--- config.mk ---
export PLATFORM = ihp-sg13g2
export DESIGN_NAME = iso7816_atr_parser_flat
export DESIGN_NICKNAME = d
export VERILOG_FILES = /design/src/rtl/iso7816_atr_parser_if.sv /design/src/rtl/iso7816_atr_parser.sv /design/src/flat_wrapper.sv
export SDC_FILE = /design/constraint.sdc
export NUM_CORES = 1
export LEC_CHECK = 0
export BUFFER_PORTS_ARGS = -buffer_cell sg13g2_buf_1
export CAP_MARGIN = 5
export CORE_MARGIN = 20
export CORE_UTILIZATION = 59
export CTS_BUF_LIST = sg13g2_buf_4 sg13g2_buf_8
export CTS_CLUSTER_DIAMETER = 100
export CTS_CLUSTER_SIZE = 5
export DETAILED_ROUTE_END_ITERATION = 8
export PLACE_DENSITY = 0.82
export SLEW_MARGIN = 20
export SYNTH_ARGS = -nofsm -noshare
export SYNTH_HDL_FRONTEND = slang
export SYNTH_SLANG_ARGS = --single-unit
--- constraint.sdc ---
create_clock -name clk -period 1.7 [get_ports clk]
set_clock_uncertainty 0.05 [all_clocks]
set_input_delay 0.34 -clock clk [delete_from_list [all_inputs] [get_ports clk]]
set_output_delay 0.34 -clock clk [all_outputs]
set_load 0.01 [all_outputs]
--- src/rtl/iso7816_atr_parser_if.sv ---
// UART receive-side handshake between the ISO7816 master's UART and the ATR parser.
// master = UART (presents bytes), slave = parser (drives the active-low read strobe).
interface iso7816_atr_parser_if;
  logic [7:0] rxData;
  logic       rxFull;
  logic       nCsDataOut;

  modport master (output rxData, output rxFull, input nCsDataOut);
  modport slave  (input rxData, input rxFull, output nCsDataOut);
endinterface

--- src/rtl/iso7816_atr_parser.sv ---
// ISO7816-3 Answer-To-Reset decoder: reads bytes from the UART, checks TS/TCK,
// extracts TA1/TC1/protocols and streams the historical bytes.
module iso7816_atr_parser #(
  parameter int unsigned MAX_ATR_BYTES = 33,
  parameter logic [7:0]  TA1_DEFAULT   = 8'h11,
  parameter logic [7:0]  TC1_DEFAULT   = 8'h00
) (
  input  logic                clk,
  input  logic                nReset,
  input  logic                start,
  iso7816_atr_parser_if.slave uart,
  output logic                busy,
  output logic                atrDone,
  output logic                atrError,
  output logic [2:0]          errorCode,
  output logic [7:0]          ta1,
  output logic [7:0]          tc1,
  output logic [15:0]         protocols,
  output logic [3:0]          firstProtocol,
  output logic [7:0]          histData,
  output logic                histValid,
  output logic [3:0]          histCount
);
  localparam int unsigned CNT_W = $clog2(MAX_ATR_BYTES + 1);

  typedef enum logic [2:0] {IDLE, TS, T0, IFACE, HIST, TCK, DONE, ERR} state_t;

  state_t           state, stateNext;
  logic             readWait, readWaitNext;
  logic [CNT_W-1:0] byteCount, byteCountNext;
  logic [3:0]       yMask, yMaskNext;
  logic [3:0]       histRemain, histRemainNext;
  logic [5:0]       ifaceIdx, ifaceIdxNext;
  logic [7:0]       xorAcc, xorAccNext;
  logic             tckReq, tckReqNext;
  logic             td1Seen, td1SeenNext;
  logic [2:0]       errorCodeNext;
  logic [7:0]       ta1Next, tc1Next, histDataNext;
  logic [15:0]      protocolsNext;
  logic [3:0]       firstProtocolNext, histCountNext;
  logic             histValidNext;
  logic             strobe;
  logic [7:0]       rxByte;
  logic [3:0]       ifaceMask;

  function automatic state_t afterIface(input logic [3:0] k, input logic tck);
    if (k != 4'd0)
      return HIST;
    else if (tck)
      return TCK;
    else
      return DONE;
  endfunction

  assign rxByte          = uart.rxData;
  assign uart.nCsDataOut = ~strobe;
  assign busy            = (state == TS) || (state == T0) || (state == IFACE) ||
                           (state == HIST) || (state == TCK);
  assign atrDone         = (state == DONE);
  assign atrError        = (state == ERR);

  always_comb begin
    stateNext         = state;
    readWaitNext      = readWait;
    byteCountNext     = byteCount;
    yMaskNext         = yMask;
    histRemainNext    = histRemain;
    ifaceIdxNext      = ifaceIdx;
    xorAccNext        = xorAcc;
    tckReqNext        = tckReq;
    td1SeenNext       = td1Seen;
    errorCodeNext     = errorCode;
    ta1Next           = ta1;
    tc1Next           = tc1;
    protocolsNext     = protocols;
    firstProtocolNext = firstProtocol;
    histDataNext      = histData;
    histCountNext     = histCount;
    histValidNext     = 1'b0;
    strobe            = 1'b0;
    ifaceMask         = yMask;

    if (start) begin
      // Start outranks a pending byte: it is left in the UART for the next cycle.
      stateNext         = TS;
      readWaitNext      = 1'b0;
      byteCountNext     = '0;
      yMaskNext         = '0;
      histRemainNext    = '0;
      ifaceIdxNext      = '0;
      xorAccNext        = '0;
      tckReqNext        = 1'b0;
      td1SeenNext       = 1'b0;
      errorCodeNext     = 3'd0;
      ta1Next           = TA1_DEFAULT;
      tc1Next           = TC1_DEFAULT;
      protocolsNext     = '0;
      firstProtocolNext = '0;
      histDataNext      = '0;
      histCountNext     = '0;
    end else begin
      if (!uart.rxFull)
        readWaitNext = 1'b0;
      if (busy && uart.rxFull && !readWait) begin
        if (byteCount >= CNT_W'(MAX_ATR_BYTES)) begin
          stateNext     = ERR;
          errorCodeNext = 3'd3;
        end else begin
          strobe        = 1'b1;
          readWaitNext  = 1'b1;
          byteCountNext = byteCount + 1'b1;
          if (state != TS)
            xorAccNext = xorAcc ^ rxByte;
          unique case (state)
            TS: begin
              if (rxByte == 8'h3B || rxByte == 8'h3F) begin
                stateNext = T0;
              end else begin
                stateNext     = ERR;
                errorCodeNext = 3'd1;
              end
            end
            T0: begin
              yMaskNext      = rxByte[7:4];
              histCountNext  = rxByte[3:0];
              histRemainNext = rxByte[3:0];
              ifaceIdxNext   = 6'd1;
              stateNext      = (rxByte[7:4] != 4'd0) ? IFACE : afterIface(rxByte[3:0], tckReq);
            end
            IFACE: begin
              // Lowest set Y bit names the byte in hand; TD reloads the mask.
              if (yMask[0]) begin
                if (ifaceIdx == 6'd1) ta1Next = rxByte;
                ifaceMask[0] = 1'b0;
              end else if (yMask[1]) begin
                ifaceMask[1] = 1'b0;
              end else if (yMask[2]) begin
                if (ifaceIdx == 6'd1) tc1Next = rxByte;
                ifaceMask[2] = 1'b0;
              end else begin
                protocolsNext[rxByte[3:0]] = 1'b1;
                if (ifaceIdx == 6'd1) begin
                  firstProtocolNext = rxByte[3:0];
                  td1SeenNext       = 1'b1;
                end
                if (rxByte[3:0] != 4'd0) tckReqNext = 1'b1;
                ifaceMask    = rxByte[7:4];
                ifaceIdxNext = ifaceIdx + 6'd1;
              end
              yMaskNext = ifaceMask;
              stateNext = (ifaceMask != 4'd0) ? IFACE : afterIface(histCount, tckReqNext);
            end
            HIST: begin
              histDataNext   = rxByte;
              histValidNext  = 1'b1;
              histRemainNext = histRemain - 4'd1;
              if (histRemain == 4'd1)
                stateNext = tckReq ? TCK : DONE;
            end
            TCK: begin
              if ((xorAcc ^ rxByte) == 8'h00) begin
                stateNext = DONE;
              end else begin
                stateNext     = ERR;
                errorCodeNext = 3'd2;
              end
            end
            default: ;
          endcase
        end
      end
      if (stateNext == DONE && state != DONE && !td1SeenNext)
        protocolsNext[0] = 1'b1;
    end
  end

  always_ff @(posedge clk or negedge nReset) begin
    if (!nReset) begin
      state         <= IDLE;
      readWait      <= 1'b0;
      byteCount     <= '0;
      yMask         <= '0;
      histRemain    <= '0;
      ifaceIdx      <= '0;
      xorAcc        <= '0;
      tckReq        <= 1'b0;
      td1Seen       <= 1'b0;
      errorCode     <= 3'd0;
      ta1           <= TA1_DEFAULT;
      tc1           <= TC1_DEFAULT;
      protocols     <= '0;
      firstProtocol <= '0;
      histData      <= '0;
      histValid     <= 1'b0;
      histCount     <= '0;
    end else begin
      state         <= stateNext;
      readWait      <= readWaitNext;
      byteCount     <= byteCountNext;
      yMask         <= yMaskNext;
      histRemain    <= histRemainNext;
      ifaceIdx      <= ifaceIdxNext;
      xorAcc        <= xorAccNext;
      tckReq        <= tckReqNext;
      td1Seen       <= td1SeenNext;
      errorCode     <= errorCodeNext;
      ta1           <= ta1Next;
      tc1           <= tc1Next;
      protocols     <= protocolsNext;
      firstProtocol <= firstProtocolNext;
      histData      <= histDataNext;
      histValid     <= histValidNext;
      histCount     <= histCountNext;
    end
  end
endmodule
--- src/flat_wrapper.sv ---
// flat-port wrapper written by rule: the top's interface ports become plain ports
module iso7816_atr_parser_flat 
#(
  parameter int unsigned MAX_ATR_BYTES = 33,
  parameter logic [7:0]  TA1_DEFAULT   = 8'h11,
  parameter logic [7:0]  TC1_DEFAULT   = 8'h00
)
  (clk, nReset, start, busy, atrDone, atrError, errorCode, ta1, tc1, protocols, firstProtocol, histData, histValid, histCount, uart_rxData, uart_rxFull, uart_nCsDataOut);
  iso7816_atr_parser_if uart_i ();
  input  logic clk;
  input  logic nReset;
  input  logic start;
  output logic busy;
  output logic atrDone;
  output logic atrError;
  output logic [2:0] errorCode;
  output logic [7:0] ta1;
  output logic [7:0] tc1;
  output logic [15:0] protocols;
  output logic [3:0] firstProtocol;
  output logic [7:0] histData;
  output logic histValid;
  output logic [3:0] histCount;
  input wire logic [$bits(uart_i.rxData)-1:0] uart_rxData;
  input wire logic [$bits(uart_i.rxFull)-1:0] uart_rxFull;
  output wire logic [$bits(uart_i.nCsDataOut)-1:0] uart_nCsDataOut;
  assign uart_i.rxData = uart_rxData;
  assign uart_i.rxFull = uart_rxFull;
  assign uart_nCsDataOut = uart_i.nCsDataOut;
  iso7816_atr_parser #(.MAX_ATR_BYTES(MAX_ATR_BYTES), .TA1_DEFAULT(TA1_DEFAULT), .TC1_DEFAULT(TC1_DEFAULT)) u_core (.clk(clk), .nReset(nReset), .start(start), .uart(uart_i), .busy(busy), .atrDone(atrDone), .atrError(atrError), .errorCode(errorCode), .ta1(ta1), .tc1(tc1), .protocols(protocols), .firstProtocol(firstProtocol), .histData(histData), .histValid(histValid), .histCount(histCount));
endmodule
==> results of run 1 <==
worst register-to-register path: stages (launching register included):
cell and delay, ns:
dfrbpq_1 0.24, and2_1 0.14, nor3_2 0.17, and2_2 0.18, buf_1 0.12, buf_1 0.15, nand4_1 0.13, a21o_1 0.15
nand4_1 0.05, o21ai_1 0.06
how the worst max path moves through the flow:
stage | from | to | slack, ns | cells after the start
floorplan | uart_rxData[0] | u_core.protocols[0]$_DFFE_PN0P_ | 0.32 | 9
global placement | uart_rxFull | u_core.protocols[0]$_DFFE_PN0P_ | 0.09 | 9
detailed placement | uart_rxFull | u_core.protocols[0]$_DFFE_PN0P_ | 0.04 | 9
CTS | u_core.state[2]$_DFF_PN0_ | uart_nCsDataOut | 0.0009 | 5
global route | u_core.state[2]$_DFF_PN0_ | uart_nCsDataOut | -0.008 | 5
finish | u_core.state[2]$_DFF_PN0_ | uart_nCsDataOut | 0.07 | 5
through the flow:
step / TNS, ns / utilization / std cells
CTS: 0 / 0.677 / 598
global route: -0.00828 / 0.679 / 601
floorplan: 0 / - / 488
global placement: 0 / 0.643 / 569
finish: 0 / 0.679 / 601
detailed placement: 0 / 0.643 / 569
power groups by stage:
stage	Clock, mW	Combinational, mW	Sequential, mW
floorplan	0	0.457	2.90
global placement	0	0.524	2.92
detailed placement	0	0.540	2.92
CTS	1.27	0.545	2.89
global route	1.34	0.609	2.90
finish	1.25	0.558	2.89
layer usage:
layer / routed length [microns] / vias to the layer above / GRT usage
Metal1: - / 1898 / -
Metal2: 8260 / 1742 / 0.226
Metal3: 7010 / 117 / 0.138
Metal4: 569 / 0 / 0.00167
Metal5: 0 / - / 0
final cells by class:
cell class,count,area (sq um),share of cell area
inverters,15,83.5,0.00922
clock inverters,11,59.9,0.00661
clock buffers,17,392,0.0433
tie cells,1,7.26,0.000802
flip-flops and latches,85,4160,0.460
multi-input cells,343,3360,0.371
repair buffers,129,983,0.109
flip-flops by register name, indices dropped and copies added, names as in the netlist:
register,count
u_core.histData,8
u_core.yMask,4
u_core.protocols,16
u_core.histRemain,4
u_core.ta1,8
u_core.tc1,8
u_core.td1Seen,1
u_core.readWait,1
u_core.histValid,1
u_core.state,3
u_core.xorAcc,8
u_core.errorCode,2
u_core.histCount,4
u_core.tckReq,1
u_core.ifaceIdx,6
u_core.byteCount,6
u_core.firstProtocol,4
layout by cell type, fill, tap and decap left out, types with 17 or more instances in the layout:
cell type  synthesis  routed
nor2b_1           24      24
buf_1             22     123
o21ai_1           21      21
dfrbpq_1          85      85
nand2_1           57      57
buf_8             14      17
nor2_1            50      50
a21oi_1           50      50
inv_1             14      25
xor2_1            21      21
logic make-up after synthesis:
| family | share of synthesized area |
|---|---|
| xor+xnor | 0.0406 |
| buf+inv | 0.0843 |
| flops | 0.506 |
| simple gates | 0.236 |
| other cells | 0.000882 |
| mux | 0.0243 |
| compound gates | 0.107 |
what timing repair did:
item                       CTS  global route
gates resized for setup      1             0
setup buffers                1             3
pin swaps                    1             2
setup endpoints to repair    1             1
==> flow_metrics.py, run 1 <==
metrics = {
    "logic_synthesis": {
        "synth_seq_cells": 85,
        "ys_types": 34,
        "yosysWarnings": 1,
        "synth_fp_nets": 500,
        "yosysMostFrequentCell": "dfrbpq_1",
        "syn_avg_cell_area_sq_um": 16.9,
        "ys_seq_area_frac": 0.506,
        "synth_top_area_share": 0.506,
        "synth_top_cells_by_count": "85 x dfrbpq_1, 57 x nand2_1, 50 x a21oi_1, 50 x nor2_1, 24 x nor2b_1",
        "synth_area_leaders": "dfrbpq_1 51%, a21oi_1 5.5%, nand2_1 5.0%, nor2_1 4.4%, buf_8 4.0%",
        "ys.flop_type": "dfrbpq_1",
        "synthesis.area_sq_um": 8220,
        "yosysTopAreaCell": "dfrbpq_1",
        "syn-instance-count": 488,
    },
    "drt": {
        "drt-total-wl_microns": 15800,
        "vias": 3757,
        "antenna_left": 0,
        "drt_iter0_markers": 196,
        "dr.pass1.iters": 4,
        "vias_per_cell": 6.25,
        "drc": 0,
        "wl_per_cell_microns": 26.4,
    },
    "clocking": {
        "cts.path.max_buffers": 2,
        "root_buffer": "buf_4",
        "cts_hold_buf": 0,
        "cts.clk_slew.worst_paths_ns": 0.03,
        "tritoncts": "built",
        "cts.sinks": 85,
        "htreeDepth": 4,
        "clk_latency_ns": 0.33,
        "numCtsBuffers": 17,
    },
    "die": {
        "start_util": 0.617,
        "die_x_microns": 158,
        "io_pins": 68,
        "fp.coreArea_sq_um": 13300,
        "die_height_microns": 158,
        "rows": 30,
        "taps": 0,
        "dieArea_sq_um": 25000,
    },
    "pwr": {
        "switching_share": 0.196,
        "leakage_nw": 315,
        "p_int_mw": 3.78,
        "pwr-share-seq": 0.616,
        "clockPowerShare": 0.266,
        "power_mw": 4.70,
        "ir_worst_vdd_uv": 8120,
        "p_per_area_nw_per_um2": 519,
        "combPwrFrac": 0.119,
        "switching_power_mw": 0.921,
    },
    "critical_path": {
        "crit_chain": "and2_1 -> nor3_2 -> and2_2 -> nand2b_1 -> buf_1",
        "r2r-start": "u_core.state[2]$_DFF_PN0_",
        "crit_buf_inv": 1,
        "cpMaxStageDelayCell": "dfrbpq_1",
        "ff2ff_setup_slack_ns": 0.14,
        "crit_arrival_ns": 1.24,
        "critPathMaxFanout": 8,
        "r2r_end": "u_core.protocols[0]$_DFFE_PN0P_",
        "slowest_delay_ns": 0.24,
        "crit_family": "simple AND/OR/NAND/NOR gates",
        "crit_required_ns": 1.31,
        "setup.worst_path.end_class": "output port",
        "startpoint_type": "flop",
        "crit_type": "flop to output port",
        "worstRegToRegCells": 9,
    },
    "sta": {
        "drv_fanout": 1,
        "slew_headroom": 0.886,
        "finalCritPeriodShare": 0.957,
        "setup_violations": 0,
        "layout_setup_ws_ns": 0.0734,
        "hold_viol": 0,
        "worst_slew_pin_slew_ns": 0.285,
        "min_period_ns": 1.63,
        "fmax_mhz": 615,
        "slew_violations": 0,
        "whs_ns": 0.146,
    },
    "placement": {
        "gp_congestion": 0.527,
        "hpwl_microns": 12200,
        "portBuffers": 66,
        "post-place-ws_ns": 0.0411,
        "placed_area_sq_um": 8570,
    },
    "grt": {
        "grt_pass1_wl_microns": 24800,
        "grt.total_usage": 0.0889,
        "grt_max_degree": 17,
        "antenna_found_initial": 0,
        "overflow": 0,
        "grt_pass1_vias": 3812,
    },
    "status": {
        "violations": "max-fanout violations",
        "status": "finished, violations left",
    },
    "cells_and_area": {
        "nNetsFinal": 604,
        "syn_to_final_growth_pct": 10.1,
        "fillers": 644,
        "fin_area_sq_um": 9050,
        "antennaDiodeCount": 0,
        "drive_gt1_frac": 0.0849,
    },
    "hold_path": {
        "hp-start": "uart_rxFull",
        "hold_path_class": "input port to flop",
        "hold_end": "u_core.readWait$_DFF_PN0_",
        "min_path_cells": 3,
    },
    "flow_run": {
        "cap_violations": 0,
    },
}
(Power assumes the default switching activity.)
==> inputs of run 2 (changes only) <==
RECOVER_POWER = 100   (was unset)
==> run 2 against run 1 <==
The run still ends with max-fanout violations unresolved. Via count about the same. Highest routed layer unchanged. Count of clock-buffer cells in the layout unchanged. Die area unchanged. Sequential share of layout area grew 0.43 points. First-iteration DRC count up 7.1%. Routed wire length is 0.23% lower. Total power shrank 0.22%. Combinational power shrank 1%. Register-to-register slack got worse by 0.02 ns. Worst setup slack better by 0.017 ns. Global-route usage stayed put.
==> flow_metrics.py, run 2 (same netlist as run 1, synthesis figures left out) <==
metrics = {
    "status": {
        "status": "finished, violations left",
        "violations": "max-fanout violations",
    },
    "critical_path": {
        "crit_buf_inv": 1,
        "cpMaxStageDelayCell": "dfrbpq_1",
        "crit_chain": "and2_1 -> nor3_2 -> and2_2 -> nand2b_1 -> buf_1",
        "startpoint_type": "flop",
        "slowest_delay_ns": 0.24,
        "crit_required_ns": 1.31,
        "crit_arrival_ns": 1.22,
        "r2r-start": "u_core.byteCount[1]$_DFFE_PN0P_",
        "setup.worst_path.end_class": "output port",
        "crit_type": "flop to output port",
        "critPathLaunch": "u_core.state[2]$_DFF_PN0_",
        "crit_family": "simple AND/OR/NAND/NOR gates",
        "critPathMaxFanout": 8,
    },
    "clocking": {
        "cts.path.max_buffers": 2,
        "tritoncts": "built",
        "cts.sinks": 85,
        "root_buffer": "buf_4",
        "clk_latency_ns": 0.33,
        "cts.clk_slew.worst_paths_ns": 0.03,
        "htreeDepth": 4,
        "numCtsBuffers": 17,
    },
    "sta": {
        "slew_violations": 0,
        "finalCritPeriodShare": 0.947,
        "fin_setup_tns_ns": 0,
        "worst_slew_pin_slew_ns": 0.277,
        "rsz0062_at_grt": "false",
        "slew_headroom": 0.890,
        "min_period_ns": 1.61,
        "setup_violations": 0,
        "fmax_mhz": 621,
        "hold_viol": 0,
        "drv_fanout": 1,
    },
    "cells_and_area": {
        "top_register": "u_core.protocols",
        "fillers": 655,
        "antennaDiodeCount": 0,
        "drive_gt1_frac": 0.0632,
        "syn_to_final_growth_pct": 9.04,
        "final_common_cell": "buf_1",
        "largest_reg_flops": 16,
        "layout_common_cells": "126 x buf_1, 85 x dfrbpq_1, 63 x nand2_1",
        "nNetsFinal": 604,
    },
    "placement": {
        "hpwl_microns": 12200,
        "portBuffers": 66,
        "gp_congestion": 0.527,
    },
    "hold_path": {
        "hold_path_class": "input port to flop",
        "hp-start": "uart_rxFull",
    },
    "drt": {
        "vias": 3760,
        "drc": 0,
        "drt_iter0_markers": 210,
        "dr.pass1.iters": 4,
        "drt-total-wl_microns": 15800,
        "route.metal3.wl_microns": 7010,
        "antenna_left": 0,
        "wl_per_cell_microns": 26.3,
        "wl_metal4_microns": 616,
        "wl_metal2_microns": 8180,
        "vias_per_cell": 6.26,
    },
    "pwr": {
        "ir_worst_vdd_uv": 7900,
        "leakage_nw": 317,
        "power_mw": 4.69,
        "p_per_area_nw_per_um2": 523,
    },
    "grt": {
        "grt_max_degree": 17,
        "grt.total_usage": 0.0889,
        "antenna_found_initial": 0,
        "grt_pass1_vias": 3812,
        "overflow": 0,
        "grt_pass1_wl_microns": 24800,
    },
    "die": {
        "io_pins": 68,
        "taps": 0,
        "die_height_microns": 158,
        "rows": 30,
        "fp.coreArea_sq_um": 13300,
        "dieArea_sq_um": 25000,
        "start_util": 0.617,
        "die_x_microns": 158,
    },
    "flow_run": {
        "cap_violations": 0,
    },
}
run 2: cell count changes in the layout (fill, tap and decap cells not counted), moves of 3 or more:
cell,previous run,this run
buf_1,123,126
buf_4,5,2
nand2_2,11,5
nand2_1,57,63
run 2: worst paths after layout:
check	slack, ns	end	cells after the start
max reg2reg	0.12	u_core.tc1[3]$_DFFE_PN0P_	9
max	0.09	uart_nCsDataOut	5
max in group asynchronous	0.75	u_core.errorCode[1]$_DFFE_PN0P_	3
min reg2reg	0.23	u_core.errorCode[0]$_DFFE_PN0P_	2
min	0.15	u_core.readWait$_DFF_PN0_	3
min in group asynchronous	0.29	u_core.protocols[8]$_DFFE_PN0P_	1
run 2: layer usage:
metal | track usage | vias up | part of all wire
Metal5 | 0 | - | 0
Metal3 | 0.138 | 121 | 0.44
Metal4 | 0.00167 | 0 | 0.039
Metal2 | 0.226 | 1742 | 0.52
Metal1 | - | 1897 | -
run 2: worst reg2reg max path, stage by stage (launching register included):
cell,delay (ns)
dfrbpq_1,0.20
or4_1,0.21
o21ai_1,0.13
buf_1,0.13
nand2_1,0.09
nor3_2,0.18
and3_1,0.17
buf_2,0.13
nand2_1,0.09
a21oi_2,0.08
run 2: final cells by class:
type,instances,area (sq um),area share
Clock buffer,17,392,0.0437
Timing Repair Buffer,129,947,0.106
Sequential cell,85,4160,0.464
Inverter,15,81.6,0.00910
Multi-Input combinational cell,343,3320,0.370
Clock inverter,11,59.9,0.00668
Tie cell,1,7.26,0.000809
run 2: power by group:
part,internal (mW),switching [mW]
clock,0.729,0.519
sequential,2.83,0.0618
combinational,0.216,0.334
run 2: timing repair:
action | in CTS | in global routing
setup endpoints to repair | 1 | 1
gates cloned | 0 | 0
gates resized for setup | 1 | 0
pin swaps | 1 | 2
hold buffers | 0 | 0
setup buffers | 1 | 3
run 2: through the flow:
step | instances | cell area, sq um | hold WS (ns) | setup WS (ns) | utilization
finish | 601 | 8970 | 0.147 | 0.0901 | 0.673
detailed placement | 569 | 8570 | 0.223 | 0.0411 | 0.643
global placement | 569 | 8570 | 0.222 | 0.0856 | 0.643
global route | 601 | 8970 | 0.126 | 0.00843 | 0.673
floorplan | 488 | 8220 | 0.221 | 0.316 | -
CTS | 598 | 9030 | 0.134 | 0.000886 | 0.677
==> inputs of run 3 (changes only) <==
ABC_AREA = 1   (was unset)
CORE_UTILIZATION = 58   (was 59)
PLACE_DENSITY = 0.81   (was 0.82)
==> run 3 against run 2 <==
The run still ends with max-fanout violations unresolved. Area after synthesis is 5.3% lower. Hold slack better by 0.0068 ns. Sequential cell count did not move. Sequential share of layout area grew 0.86 points.
==> flow_metrics.py, run 3 <==
metrics = {
    "die": {
        "fp.coreArea_sq_um": 12700,
        "io_pins": 68,
        "die_height_microns": 156,
        "start_util": 0.614,
        "die_x_microns": 156,
        "dieArea_sq_um": 24300,
        "taps": 0,
        "rows": 29,
    },
    "drt": {
        "drt_iter0_markers": 220,
        "wl_per_cell_microns": 23.5,
        "drc": 0,
        "drt-total-wl_microns": 15100,
        "vias_per_cell": 5.97,
        "antenna_left": 0,
        "vias": 3839,
        "dr.pass1.iters": 4,
    },
    "status": {
        "status": "finished, violations left",
        "violations": "max-fanout violations",
    },
    "logic_synthesis": {
        "synthMuxAreaShare": 0,
        "syn_avg_cell_area_sq_um": 14.8,
        "synth-compound-area-share": 0.129,
        "synth_seq_cells": 85,
        "yosysMostFrequentCell": "nand2_1",
        "syn-instance-count": 527,
        "yosysTopAreaCell": "dfrbpq_1",
        "ys_types": 28,
        "ys_seq_area_frac": 0.535,
        "synth_comb_area_leader": "simple AND/OR/NAND/NOR gates",
        "synthXorXnorAreaFrac": 0.0168,
        "synthesis.area_sq_um": 7790,
        "synth_area_leaders": "dfrbpq_1 53%, nand2_1 10%, o21ai_1 7.1%, a21oi_1 4.9%, nor2_1 4.7%",
        "synth_fp_nets": 539,
        "yosys.area_share.simple": 0.240,
        "ys.flop_type": "dfrbpq_1",
        "synth_top_area_share": 0.535,
        "synth_top_cells_by_count": "108 x nand2_1, 85 x dfrbpq_1, 64 x inv_1, 61 x o21ai_1, 50 x nor2_1",
        "yosysWarnings": 1,
    },
    "critical_path": {
        "startpoint_type": "flop",
        "cpMaxStageDelayCell": "dfrbpq_2",
        "r2r_end": "u_core.ifaceIdx[2]$_DFFE_PN0P_",
        "slowest_delay_ns": 0.22,
        "critPathMaxFanout": 6,
        "crit_chain": "nand2_1 -> nand2_2 -> nor2b_2 -> nand2_2 -> nor2_1 -> inv_1 -> buf_1",
        "worstRegToRegCells": 12,
        "r2r-start": "u_core.state[2]$_DFF_PN0_",
        "ff2ff_setup_slack_ns": 0.14,
        "critPathMostFrequentCell": "nand2_2",
        "crit_type": "flop to output port",
        "crit_required_ns": 1.31,
        "crit_arrival_ns": 1.20,
        "setup.worst_path.end_class": "output port",
    },
    "flow_run": {
        "cap_violations": 0,
    },
    "clocking": {
        "htreeDepth": 4,
        "cts.sinks": 85,
        "tritoncts": "built",
        "cts.clk_slew.worst_paths_ns": 0.04,
        "cts.path.max_buffers": 2,
        "cts_hold_buf": 0,
        "root_buffer": "buf_4",
        "clk_latency_ns": 0.34,
        "numCtsBuffers": 17,
    },
    "cells_and_area": {
        "final_common_cell": "buf_1",
        "syn_to_final_growth_pct": 13.1,
        "layout_common_cells": "112 x buf_1, 109 x nand2_1, 84 x dfrbpq_1",
        "nNetsFinal": 646,
        "fin_cells": 643,
        "largest_reg_flops": 16,
        "top_register": "u_core.protocols",
        "antennaDiodeCount": 0,
        "drive_gt1_frac": 0.0498,
        "fillers": 635,
        "fin_area_sq_um": 8810,
    },
    "sta": {
        "slew_headroom": 0.843,
        "setup_violations": 0,
        "hold_viol": 0,
        "fmax_mhz": 630,
        "worst_slew_pin_slew_ns": 0.395,
        "min_period_ns": 1.59,
        "finalCritPeriodShare": 0.934,
        "drv_fanout": 1,
        "rsz0062_at_grt": "false",
        "slew_violations": 0,
        "fin_setup_tns_ns": 0,
        "layout_setup_ws_ns": 0.112,
    },
    "grt": {
        "grt_pass1_vias": 3750,
        "grt.total_usage": 0.0861,
        "grt_pass1_wl_microns": 23900,
        "antenna_found_initial": 0,
        "grt_max_degree": 17,
        "overflow": 0,
    },
    "hold_path": {
        "hp-start": "uart_rxFull",
        "hold_end": "u_core.readWait$_DFF_PN0_",
        "hold_path_class": "input port to flop",
        "min_path_cells": 3,
    },
    "pwr": {
        "leakage_nw": 279,
        "p_per_area_nw_per_um2": 542,
        "ir_worst_vdd_uv": 6540,
    },
    "placement": {
        "hpwl_microns": 11900,
        "portBuffers": 66,
        "placed_area_sq_um": 8370,
        "place_inst": 612,
        "gp_congestion": 0.477,
        "post-place-ws_ns": 0.0319,
    },
}
run 3: area by class of cell:
class	instances	area, sq um	share of cell area
clock buffer	17	392	0.0445
timing repair buffer	112	813	0.0923
multi-input combinational	350	3000	0.340
clock inverter	11	59.9	0.00680
tie	1	7.26	0.000824
sequential	85	4170	0.473
inverter	67	374	0.0424
run 3: cells by family after synthesis:
logic type      Yosys count
simple gates            232
flops                    85
compound gates          109
buf+inv                  91
other cells               1
xor+xnor                  9
run 3: report_power, final:
part	switching [mW]	internal, mW
Sequential	0.0705	2.89
Clock	0.533	0.729
Combinational	0.366	0.181
Total	0.969	3.80
run 3: how the worst max path moves through the flow:
stage	start	slack (ns)	cells after the start	to
2_1_floorplan	uart_rxFull	0.32	11	u_core.ifaceIdx[2]$_DFFE_PN0P_
3_3_place_gp	uart_rxFull	0.11	9	u_core.protocols[13]$_DFFE_PN0P_
3_5_place_dp	uart_rxFull	0.03	9	u_core.protocols[15]$_DFFE_PN0P_
4_1_cts	u_core.state[1]$_DFF_PN0_	0.01	9	uart_nCsDataOut
5_1_grt	u_core.state[2]$_DFF_PN0_	0.02	12	u_core.histRemain[0]$_DFFE_PN0P_
6_report	u_core.state[2]$_DFF_PN0_	0.11	7	uart_nCsDataOut
run 3: metrics by stage:
stage | power (mW) | hold slack [ns] | util
after floorplan | 3.36 | 0.216 | -
after global placement | 3.51 | 0.226 | 0.660
after detailed placement | 3.53 | 0.230 | 0.660
after CTS | 4.79 | 0.138 | 0.696
after global routing | 4.94 | 0.144 | 0.695
final | 4.77 | 0.154 | 0.695
run 3: routing by layer:
metal | global-route usage | vias to the layer above | wire [microns]
Metal1 | - | 1983 | -
Metal2 | 0.223 | 1764 | 8050
Metal3 | 0.133 | 89 | 6710
Metal4 | 0 | 3 | 367
Metal5 | 0 | - | 7
run 3: worst max-delay path: cells and delay by family (launching register included):
kind / cells / cell delay, ns
buffers and inverters: 2 / 0.14
DFF: 1 / 0.22
and+or+nand+nor: 5 / 0.50
run 3: repair_timing:
item                                    4_1_cts  5_1_grt
setup buffers                                 0        4
pin swaps                                     0        0
resized for setup                             1        1
endpoints found under the setup margin        1        1
